### config.mk
export PLATFORM = ihp-sg13g2
export DESIGN_NAME = ula_ports
export DESIGN_NICKNAME = d
export VERILOG_FILES = /design/src/rtl/ula_ports.sv
export SDC_FILE = /design/constraint.sdc
export NUM_CORES = 1
export LEC_CHECK = 0
export BUFFER_PORTS_ARGS = -buffer_cell sg13g2_buf_2
export CAP_MARGIN = 20
export CORE_AREA = 18 18 81 84
export DETAILED_ROUTE_END_ITERATION = 16
export DIE_AREA = 0 0 99 102
export PLACE_DENSITY = 0.67
export SETUP_SLACK_MARGIN = 0.1
export SLEW_MARGIN = 15
export SYNTH_ARGS = -nofsm -noshare
export SYNTH_HDL_FRONTEND = slang
export SYNTH_SLANG_ARGS = --single-unit
### constraint.sdc
create_clock -name clk -period 0.8 [get_ports clk]
set_input_delay 0.04 -clock clk [delete_from_list [all_inputs] [get_ports clk]]
set_output_delay 0.04 -clock clk [all_outputs]
set_load 0.005 [all_outputs]
### src/rtl/ula_ports.sv
// ula_ports: ULA I/O port block (CPU clock-enable divider, port FE, optional 7FFD paging).
// Defining ULA_PAGING_128K_EN adds the 7FFD paging register; otherwise the paging outputs are tied to 0.
`default_nettype none

module ula_ports #(
    parameter int CLK_DIV = 8,
    parameter int BANK_W  = 3
) (
    input  logic              clk,
    input  logic              reset,
    input  logic [15:0]       cpu_addr,
    input  logic [7:0]        cpu_dout,
    input  logic              n_iorq,
    input  logic              n_wr,
    input  logic              n_rd,
    input  logic              n_m1,
    input  logic [4:0]        key_data,
    input  logic              ear_in,
    output logic              cpu_ce,
    output logic [2:0]        border,
    output logic              mic,
    output logic              beeper,
    output logic [BANK_W-1:0] bank,
    output logic              shadow_scr,
    output logic              rom_sel,
    output logic              locked,
    output logic [7:0]        rd_data,
    output logic              rd_valid
);

    localparam int                DIV_W   = $clog2(CLK_DIV);
    localparam logic [DIV_W-1:0]  DIV_MAX = DIV_W'(CLK_DIV - 1);

    logic [DIV_W-1:0] div_q, div_d;
    logic             wr_prev_q;
    logic [2:0]       border_q, border_d;
    logic             mic_q, mic_d;
    logic             beeper_q, beeper_d;
    logic [7:0]       rd_data_q, rd_data_d;
    logic             rd_valid_q, rd_valid_d;

    logic wr_stb, rd_stb, wr_commit;

    // Both strobes exclude interrupt acknowledge (M1 low during IORQ).
    assign wr_stb    = ~n_iorq & ~n_wr & n_m1;
    assign rd_stb    = ~n_iorq & ~n_rd & n_m1;
    assign wr_commit = wr_stb & ~wr_prev_q;

    always_comb begin
        div_d      = (div_q == DIV_MAX) ? '0 : div_q + 1'b1;
        border_d   = border_q;
        mic_d      = mic_q;
        beeper_d   = beeper_q;
        if (wr_commit && !cpu_addr[0]) begin
            border_d = cpu_dout[2:0];
            mic_d    = cpu_dout[3];
            beeper_d = cpu_dout[4];
        end
        rd_valid_d = rd_stb & ~cpu_addr[0];
        rd_data_d  = rd_valid_d ? {1'b1, ear_in, 1'b1, key_data} : 8'hFF;
    end

    // Edge history resets to "strobe high" so a strobe held through reset cannot commit.
    always_ff @(posedge clk) begin
        if (reset) begin
            div_q      <= '0;
            wr_prev_q  <= 1'b1;
            border_q   <= 3'd0;
            mic_q      <= 1'b0;
            beeper_q   <= 1'b0;
            rd_data_q  <= 8'hFF;
            rd_valid_q <= 1'b0;
        end else begin
            div_q      <= div_d;
            wr_prev_q  <= wr_stb;
            border_q   <= border_d;
            mic_q      <= mic_d;
            beeper_q   <= beeper_d;
            rd_data_q  <= rd_data_d;
            rd_valid_q <= rd_valid_d;
        end
    end

`ifdef ULA_PAGING_128K_EN
    logic [BANK_W-1:0] bank_q, bank_d;
    logic              shadow_q, shadow_d;
    logic              rom_q, rom_d;
    logic              locked_q, locked_d;
    logic              w_unused_dout;

    assign w_unused_dout = ^cpu_dout[7:6];

    always_comb begin
        bank_d   = bank_q;
        shadow_d = shadow_q;
        rom_d    = rom_q;
        locked_d = locked_q;
        if (wr_commit && !locked_q && !cpu_addr[15] && !cpu_addr[1] && cpu_addr[0]) begin
            bank_d   = cpu_dout[BANK_W-1:0];
            shadow_d = cpu_dout[3];
            rom_d    = cpu_dout[4];
            locked_d = cpu_dout[5];
        end
    end

    always_ff @(posedge clk) begin
        if (reset) begin
            bank_q   <= '0;
            shadow_q <= 1'b0;
            rom_q    <= 1'b0;
            locked_q <= 1'b0;
        end else begin
            bank_q   <= bank_d;
            shadow_q <= shadow_d;
            rom_q    <= rom_d;
            locked_q <= locked_d;
        end
    end

    assign bank       = bank_q;
    assign shadow_scr = shadow_q;
    assign rom_sel    = rom_q;
    assign locked     = locked_q;
`else
    logic w_unused_paging;

    assign w_unused_paging = ^{cpu_addr[15:1], cpu_dout[7:5]};

    assign bank       = '0;
    assign shadow_scr = 1'b0;
    assign rom_sel    = 1'b0;
    assign locked     = 1'b0;
`endif

    assign cpu_ce   = (div_q == DIV_MAX);
    assign border   = border_q;
    assign mic      = mic_q;
    assign beeper   = beeper_q;
    assign rd_data  = rd_data_q;
    assign rd_valid = rd_valid_q;

endmodule

`default_nettype wire

Word-level counts from Yosys, hierarchy flattened
Index checks and enable logic that the tools add are counted.

storage, ports and cells
  flip-flop bits (word level) = 18
  bits of input ports = 36
  output and inout port bits = 21
  logic and storage cells = 26

cells by class
  add/sub/neg operators = 1
  eq/ne operators = 1
  bitwise operators = 12
  reduce and logical (&&, ||, !) cells = 4

operator list
  operator               count
  $and A1 B1 Y1          6
  $not A1 Y1             6
  $reduce_or A2 Y1       2
  $add A3 B1 Y3 const B  1
  $eq A3 B3 Y1 const B   1
  $logic_and A1 B1 Y1    1
  $logic_not A1 Y1       1

Depth between registers and ports, before layout
Gate-level depths: netlist of run 1.

  word-level depth = 6
  mapped depth = 3

Worst setup path after synthesis of run 1
No wires, ideal clock.

  kind = reg2reg
  start = register wr_prev_q
  end = register beeper_q, in the netlist beeper
  library setup time = 0.122 ns
  arrival = 0.627 ns
  data required time = 0.678 ns
  path slack = 0.051 ns
  cell stages (with the launch flop) = 3
  period minus slack after synthesis = 0.749 ns
  cells stage by stage = dfrbpq_1 -> nor4_2 -> mux2_1

between the ends
  longest elaborated chain between the ends = 3

RTL lines
  what                      line  source
  start: declaration        35    logic wr_prev_q;
  start signal: assignment  75    wr_prev_q <= wr_stb;
  $not A1 Y1                47    assign wr_commit = wr_stb & ~wr_prev_q;
  $and A1 B1 Y1             47
  $logic_and A1 B1 Y1       54    if (wr_commit && !cpu_addr[0]) begin
  end signal: assignment    78    beeper_q <= beeper_d;
  end: declaration          38    logic beeper_q, beeper_d;

Every way passes these cells.
A chain may end at the register's enable or synchronous reset.

Worst setup path after layout of run 1
  start = register wr_prev_q
  end = register border_q[1], in the netlist border[1]

between the ends
  longest elaborated chain between the ends = 3

RTL lines
  what                    line  source
  $not A1 Y1              47
  $and A1 B1 Y1           47
  $logic_and A1 B1 Y1     54
  end signal: assignment  76    border_q <= border_d;
  end: declaration        36    logic [2:0] border_q, border_d;

Every way passes these cells.

==> results.yml, run 1 <==
yosys:
  synth_area_um2: 1240
  syn_avg_cell_area_um2: 20.4
  syn_inst: 61
  yosys.cell_types.count: 17
  ys_ff_latch: 16
  ys.warnings.count: 1
  ys_seq_area_share_pct: 63.1
power:
  p_int_uw: 1230
  p_clk_share_pct: 19.9
  p_leak_uw: 0.153
  power.total_uw: 1440
  seqPwrFrac_pct: 73.9
  comb_power_share_pct: 6.2
  power_density_nw_per_um2: 844
  p_sw_share_pct: 14.7
  p_switching_uw: 212
  vdd_ir_drop_max_mv: 5.24
sta:
  drv_fanout: 0
  slew_viol_final: 0
  skew_ps: 1.06
  finalCriticalPeriod_ps: 695
  finalSetupViolations: 0
  hold_viol: 0
  worst_pin_slew_ps: 145
  relSlewSlack_pct: 94.2
  timing.final.ws_setup_ps: 105
  finalCritPeriodShare_pct: 86.9
  fin_tns_setup_ps: 0
  rsz0062_at_grt: "true"
  fmax_mhz: 1440
routing:
  wl_um: 2290
  wl_per_cell_um: 20.3
  drtIter0Drc: 6
  wl_metal4_um: 0
  ant_nets: 0
  num_vias: 477
  drc_errors: 0
  wirelength_metal2_um: 1360
  dr_wl_metal3_um: 935
  drt_first_pass_iters: 2
  viasPerCell: 4.22
die:
  core_um2: 4010
  fp.dieH_um: 102
  rows: 17
  fp.dieW_um: 99
  start_util_pct: 31.0
  dieArea_um2: 10100
  top_level_ports: 57
  tapCellCount: 0
finish:
  syn_to_final_growth_pct: 37.5
  final_nets: 151
  antennaDiodeCount: 0
  drive_gt1_share_pct: 34.5
  utilization_pct: 42.6
  nFillCells: 247
critical_path:
  crit_family: "flip-flops"
  crit_type: "register to register"
  critPathLaunchType: "register"
  critPathArrivalTime_ps: 760
  cp.required_ps: 870
  end_kind: "register"
  startpoint: "wr_prev_q"
  r2r_cells: 3
  r2r-end: "border[1]"
  rrSetupSlack_ps: 100
  worstPathMaxFanout: 5
  cpMaxStageDelayCell: "dfrbpq_1"
  cp_slowest_stage_delay_ps: 180
  r2r_start: "wr_prev_q"
  crit_buf_inv: 1
  path_cells: "nor4_2 -> buf_8 -> mux2_1"
place:
  port-buffer-count: 30
  dp_hpwl_um: 1900
  post-place-ws_ps: 51.1
  gp_congestion: 0.492
global_route:
  use_metal3_pct: 5.20
  overflow: 0
  metal2_usage_pct: 8.79
  top_usage_layer: "Metal2"
  grt_pass1_wl_um: 3410
  antenna_found_initial: 0
  use_metal4_pct: 0
  grt_use_total_pct: 3.41
  first_global_vias: 511
  grt_max_degree: 9
hold_path:
  min_path_cells: 2
  worstHoldEndpoint: "wr_prev_q"
  min_from: "n_wr"
  hp-class: "primary input to register"
clock_network:
  post-cts-setup-buffers: 0
  cts_resized: 0
  cts_buffers: 5
  cts_tree: "built"
  path_clk_slew_ps: 50
  cts_buffer_depth: 2
  clk_latency_ps: 180
  clock_sinks: 16
  cts-htree-levels: 2
  clockRootBuffer: "buf_2"
run:
  maxCapViolations: 0
status:
  status: "finished, final reports clean"
## cells in the mapped netlist
cell type  number  area share (%)
nor2_1          3             1.8
inv_1           2            0.88
nand2_1         1            0.58
nand2b_2        1             1.2
o21ai_1         1            0.73
xor2_1          1             1.2
tiehi           1            0.58
buf_1           9             5.3
nor4_2          1             1.8
mux2_1          5             7.3
or2_1           6             4.4
or4_2           1             1.3
nor2b_1        10             7.3
dfrbpq_1       16              63
tielo           1            0.58
xnor2_1         1             1.2
and3_1          1             1.0
## power groups by stage
stage | Clock [uW] | Sequential (uW) | Combinational [uW]
final | 287 | 1070 | 88.8
after global routing | 337 | 1070 | 99.7
after CTS | 300 | 1070 | 83.4
after detailed placement | 0 | 1080 | 83.0
after global placement | 0 | 1080 | 81.2
after floorplan | 0 | 1080 | 48.3
## flip-flops by register name, summed over array words and instances, names as in the netlist
name / cells
rd_data: 6
border: 3
div_q: 3
beeper: 1
mic: 1
rd_valid: 1
wr_prev_q: 1
## layout make-up
class,count,area [um^2],share of cell area [%]
Sequential cell,16,784,45.9
Tie cell,24,174,10.2
Multi-Input combinational cell,32,368,21.5
Timing Repair Buffer,34,327,19.1
Inverter,2,10.9,0.637
Clock buffer,5,45.4,2.65
## worst max path at each step
stage	endpoint	slack (ps)	cells past startpoint
final	border[1]	100	3
after global routing	border[1]	70	3
after CTS	mic	100	3
after detailed placement	mic	50	5
after global placement	beeper	70	5
after floorplan	beeper	70	2
## worst register-to-register path: cells and delay by family (launching register included)
kind                   cells  stage delay [ps]
buffers and inverters      1              120
and+or+nand+nor            1              120
DFF                        1              180
muxes                      1              160
## metal layers
layer	part of all wire, %	vias up
Metal1	-	278
Metal2	59	199
Metal3	41	0
Metal4	0	0
Metal5	0	-
## cell families (layout without fill, tap and decap cells)
kind of cell / Yosys count / in the layout / share of synthesized area, %
other cells: 2 / 24 / 1.17
mux: 5 / 5 / 7.30
flops: 16 / 16 / 63.1
buf+inv: 11 / 41 / 6.13
compound gates: 1 / 1 / 0.730
simple gates: 24 / 24 / 19.3
xor+xnor: 2 / 2 / 2.34
## metrics by stage
step | hold WS [ps] | cells | cell area, um^2
CTS | 15.6 | 112 | 1690
global route | 3.71 | 113 | 1710
finish | 21.0 | 113 | 1710
global placement | 204 | 107 | 1650
floorplan | 121 | 83 | 1400
detailed placement | 210 | 107 | 1650
## cell usage in the layout (no fill, tap or decap), drive strengths merged
cell,count
buf,38
tiehi,18
dfrbpq,16
nor2b,10
or2,6
tielo,6
mux2,5
nor2,3
inv,2
and3,1
nand2b,1
or4,1
xnor2,1
nor4,1
nand2,1
xor2,1
o21ai,1
dlygate4sd3,1
## what timing repair did
action | in CTS | in global routing
pin swaps | 1 | 0
hold buffers | 0 | 1
endpoints found under the setup margin | 5 | 5
hold endpoints to repair | 0 | 1
No activity file was read; power rests on OpenSTA's default activity.
==> run 2, diff against run 1 <==
ABC_AREA = 1   (was default)
==> results.yml, run 2 <==
status:
  status: "finished, final reports clean"
critical_path:
  cp_slowest_stage_delay_ps: 180
  cp.required_ps: 870
  critPathLaunchType: "register"
  cpMaxStageDelayCell: "dfrbpq_1"
  crit_type: "register to register"
  critPathArrivalTime_ps: 720
  path_cells: "nor2_2 -> buf_2 -> nand3_1 -> nand2_1 -> nor2b_2"
  end_kind: "register"
  worstPathMaxFanout: 4
die:
  start_util_pct: 31.4
  core_um2: 4010
  rows: 17
  fp.dieW_um: 99
  tapCellCount: 0
  fp.dieH_um: 102
  top_level_ports: 57
  dieArea_um2: 10100
sta:
  slew_viol_final: 0
  skew_ps: 2.50
  rsz0062_at_grt: "true"
  drv_fanout: 0
  hold_viol: 0
  fmax_mhz: 1540
  relSlewSlack_pct: 88.0
  finalCritPeriodShare_pct: 81.0
  finalSetupViolations: 0
  fin_tns_setup_ps: 0
  worst_pin_slew_ps: 302
  finalCriticalPeriod_ps: 648
routing:
  viasPerCell: 4.19
  wl_um: 2430
  wl_per_cell_um: 19.3
  drc_errors: 0
  drtIter0Drc: 21
  drt_first_pass_iters: 2
  ant_nets: 0
  num_vias: 528
finish:
  mostFrequentLayoutCells: "buf_2 (36), tiehi (18), dfrbpq_1 (14)"
  mostFrequentLayoutCell: "buf_2"
  antennaDiodeCount: 0
  utilization_pct: 43.3
  drive_gt1_share_pct: 35.7
  syn_to_final_growth_pct: 37.6
  largest_register_ffs: 6
  final_nets: 164
place:
  port-buffer-count: 30
  dp_hpwl_um: 2010
  gp_congestion: 0.488
yosys:
  syn_avg_cell_area_um2: 17.3
  yosysTopAreaCell: "dfrbpq_1"
  synthTopCellsByCount: "dfrbpq_1 (16), nand2b_1 (13), buf_1 (8), inv_1 (7)"
  syn_inst: 73
  yosysMostFrequentCell: "dfrbpq_1"
  yosys-top-cells-area: "dfrbpq_1 (62%), nand2b_1 (9.4%), buf_1 (4.6%), nor2b_1 (4.3%), nand3_1 (3.6%)"
  synth_top_area_share_pct: 62.2
  ys_ff_latch: 16
  synthFlopType: "dfrbpq_1"
  ys.warnings.count: 1
  synth_area_um2: 1260
  ys_seq_area_share_pct: 62.2
  yosys.cell_types.count: 16
clock_network:
  cts-htree-levels: 2
  clk_latency_ps: 180
  cts_tree: "built"
  path_clk_slew_ps: 50
  clock_sinks: 16
  cts_buffers: 5
  cts_buffer_depth: 2
  clockRootBuffer: "buf_2"
power:
  power.total_uw: 1460
  vdd_ir_drop_max_mv: 3.60
  power_density_nw_per_um2: 842
  p_leak_uw: 0.149
global_route:
  overflow: 0
  first_global_vias: 583
  grt_max_degree: 9
  antenna_found_initial: 0
  grt_use_total_pct: 3.51
  grt_pass1_wl_um: 3660
run:
  maxCapViolations: 0
hold_path:
  hp-class: "primary input to register"
run 2: critical path, delay by kind of cell, from the launching register on:
family        cells  cell delay [ps]
buf+inv           1              110
flops             1              180
simple gates      4              250
run 2: repair_timing:
| action | in CTS | in global routing |
|---|---|---|
| pin swaps | 0 | 1 |
| resized for setup | 2 | 4 |
| hold buffers | 0 | 1 |
| hold endpoints to repair | 0 | 1 |
| setup buffers | 0 | 1 |
| setup endpoints to repair | 6 | 6 |
run 2: per-stage QoR:
step | cells | hold slack, ps | instance area, um^2 | setup slack [ps]
6_report | 126 | 20.7 | 1730 | 152
5_1_grt | 126 | 1.47 | 1730 | 88.7
4_1_cts | 124 | 6.22 | 1700 | 112
3_5_place_dp | 119 | 203 | 1650 | 73.5
3_3_place_gp | 119 | 202 | 1650 | 91.0
2_1_floorplan | 95 | 124 | 1420 | 121
run 2: power breakdown:
group          switching [uW]  internal [uW]
combinational            48.6           52.1
clock                     167            123
sequential               6.90           1060
run 2: worst paths after layout:
kind	from	end	slack [ps]	cells past startpoint
min	key_data[2]	rd_data[2]	20	2
min reg2reg	div_q[0]	div_q[0]	280	1
max	wr_prev_q	border[2]	150	5
max reg2reg	wr_prev_q	border[2]	150	5
run 2: cells by family after synthesis:
| kind of cell | share of synthesized area, % |
|---|---|
| other | 1.15 |
| and+or+nand+nor | 26.3 |
| AOI/OAI and AO/OA | 2.16 |
| buffers and inverters | 8.20 |
| DFF | 62.2 |
run 2: routing by layer:
metal	routed length [um]	up-vias	GRT usage (%)
Metal5	0	-	0
Metal4	0	0	0
Metal3	1230	0	6.43
Metal2	1200	218	7.71
Metal1	-	310	-
run 2: final cells by class:
cell class                      count  area (um^2)
Clock buffer                        5         45.4
Fill cell                         259         2280
Inverter                            8         45.4
Multi-Input combinational cell     39          370
Sequential cell                    16          787
Tie cell                           24          174
Timing Repair Buffer               34          312
==> run 3, diff against run 2 <==
PLACE_DENSITY = default   (was 0.67)
==> results.yml, run 3 (same netlist as run 2, synthesis figures left out) <==
sta:
  finalCritPeriodShare_pct: 81.4
  finalSetupViolations: 0
  slew_viol_final: 0
  fin_tns_setup_ps: 0
  rsz0062_at_grt: "true"
  worst_pin_slew_ps: 302
  relSlewSlack_pct: 87.9
  drv_fanout: 0
  fmax_mhz: 1540
  finalCriticalPeriod_ps: 651
  skew_ps: 1.93
  hold_viol: 0
routing:
  num_vias: 571
  viasPerCell: 4.39
  wl_per_cell_um: 19.6
  ant_nets: 0
  drt_first_pass_iters: 4
  wl_um: 2550
  wl_metal4_um: 28
  dr_wl_metal3_um: 1290
  wirelength_metal2_um: 1230
  drtIter0Drc: 48
  drc_errors: 0
global_route:
  grt_max_degree: 9
  grt_use_total_pct: 3.73
  overflow: 0
  first_global_vias: 630
  antenna_found_initial: 0
  grt_pass1_wl_um: 3850
power:
  p_int_uw: 1240
  p_switching_uw: 231
  comb_power_share_pct: 7.3
  p_clk_share_pct: 20.1
  p_leak_uw: 0.145
  vdd_ir_drop_max_mv: 5.10
  seqPwrFrac_pct: 72.6
  power_density_nw_per_um2: 829
  p_sw_share_pct: 15.7
critical_path:
  cpMaxStageDelayCell: "dfrbpq_2"
  path_cells: "nand2_2 -> buf_1 -> buf_1 -> a21oi_1"
  startpoint: "div_q[0]"
  end_kind: "register"
  r2r_start: "div_q[0]"
  critPathLaunchType: "register"
  worstPathMaxFanout: 3
  endpoint: "div_q[2]"
  critPathArrivalTime_ps: 700
  crit_top_cell: "buf_1"
  r2r_cells: 4
  cp_slowest_stage_delay_ps: 210
  rrSetupSlack_ps: 150
  cp.required_ps: 850
  crit_type: "register to register"
  r2r-end: "div_q[2]"
finish:
  antennaDiodeCount: 0
  mostFrequentLayoutCell: "buf_2"
  nFillCells: 257
  drive_gt1_share_pct: 35.4
  regArea_um2: 787
  multi_input_area_um2: 374
  syn_to_final_growth_pct: 40.9
  layoutNonFillerInstCount: 130
  largest_register_ffs: 6
  mostFrequentLayoutCells: "buf_2 (36), tiehi (18), dfrbpq_1 (14)"
  final_nets: 168
place:
  gp_congestion: 0.508
  dp_hpwl_um: 2040
  dp_cells: 119
  port-buffer-count: 30
die:
  top_level_ports: 57
  dieArea_um2: 10100
  start_util_pct: 31.4
  rows: 17
  tapCellCount: 0
  fp.dieH_um: 102
  fp.dieW_um: 99
  core_um2: 4010
clock_network:
  path_clk_slew_ps: 50
  clockRootBuffer: "buf_2"
  cts_tree: "built"
  clk_latency_ps: 180
  clock_sinks: 16
  cts-htree-levels: 2
  cts_buffer_depth: 2
  cts_buffers: 5
hold_path:
  hp-class: "primary input to register"
status:
  status: "finished, final reports clean"
run:
  maxCapViolations: 0
run 3: cell types whose count changed in the layout (fill, tap and decap cells not counted), sizes merged:
cell | before | now
buf | 38 | 41
dlygate4sd3 | 1 | 2
run 3: cell type report:
type                       instances  share of cell area, %
sequential                        16                   44.3
tie                               24                   9.81
multi-input combinational         39                   21.0
timing repair buffer              38                   19.7
clock buffer                       5                   2.55
inverter                           8                   2.55
run 3: worst min path at each step:
stage | startpoint | endpoint | depth (start not counted)
final | key_data[2] | rd_data[2] | 2
after global routing | key_data[2] | rd_data[2] | 2
after CTS | key_data[2] | rd_data[2] | 2
after detailed placement | key_data[3] | rd_data[3] | 2
after global placement | key_data[4] | rd_data[4] | 2
after floorplan | reset | rd_valid | 1
run 3: routing by layer:
metal	track usage, %	vias to the layer above	part of all wire, %
Metal3	6.61	11	51
Metal2	8.46	241	48
Metal4	0	0	1.1
Metal1	-	319	-
Metal5	0	-	0
run 3: power by group through the flow:
stage / Clock, uW / Combinational (uW) / Sequential [uW]
floorplan: 0 / 55.0 / 1080
global placement: 0 / 90.5 / 1080
detailed placement: 0 / 92.4 / 1080
CTS: 309 / 94.1 / 1060
global route: 346 / 122 / 1070
finish: 296 / 108 / 1070
run 3: worst max-delay path, delay by kind of cell, from the launching register on:
kind / cells / cell delay, ps
buf+inv: 2 / 150
compound gates: 1 / 90
simple gates: 1 / 80
flops: 1 / 210
run 3: timing repair:
action,in CTS,in global routing
gates resized for setup,2,5
endpoints found under the setup margin,6,6
gates cloned,0,0
setup buffers,0,4
pin swaps,0,2
endpoints found under the hold margin,0,2
hold buffers,0,2
run 3: metrics by stage:
step	setup WS [ps]	utilization (%)	total power [uW]	area [um^2]	hold slack [ps]
3_5_place_dp	79.4	41.1	1170	1650	204
3_3_place_gp	88.7	41.1	1170	1650	201
2_1_floorplan	121	-	1130	1420	124
6_report	149	44.3	1470	1780	14.2
4_1_cts	123	42.4	1470	1700	8.94
5_1_grt	92.2	44.3	1540	1780	3.26
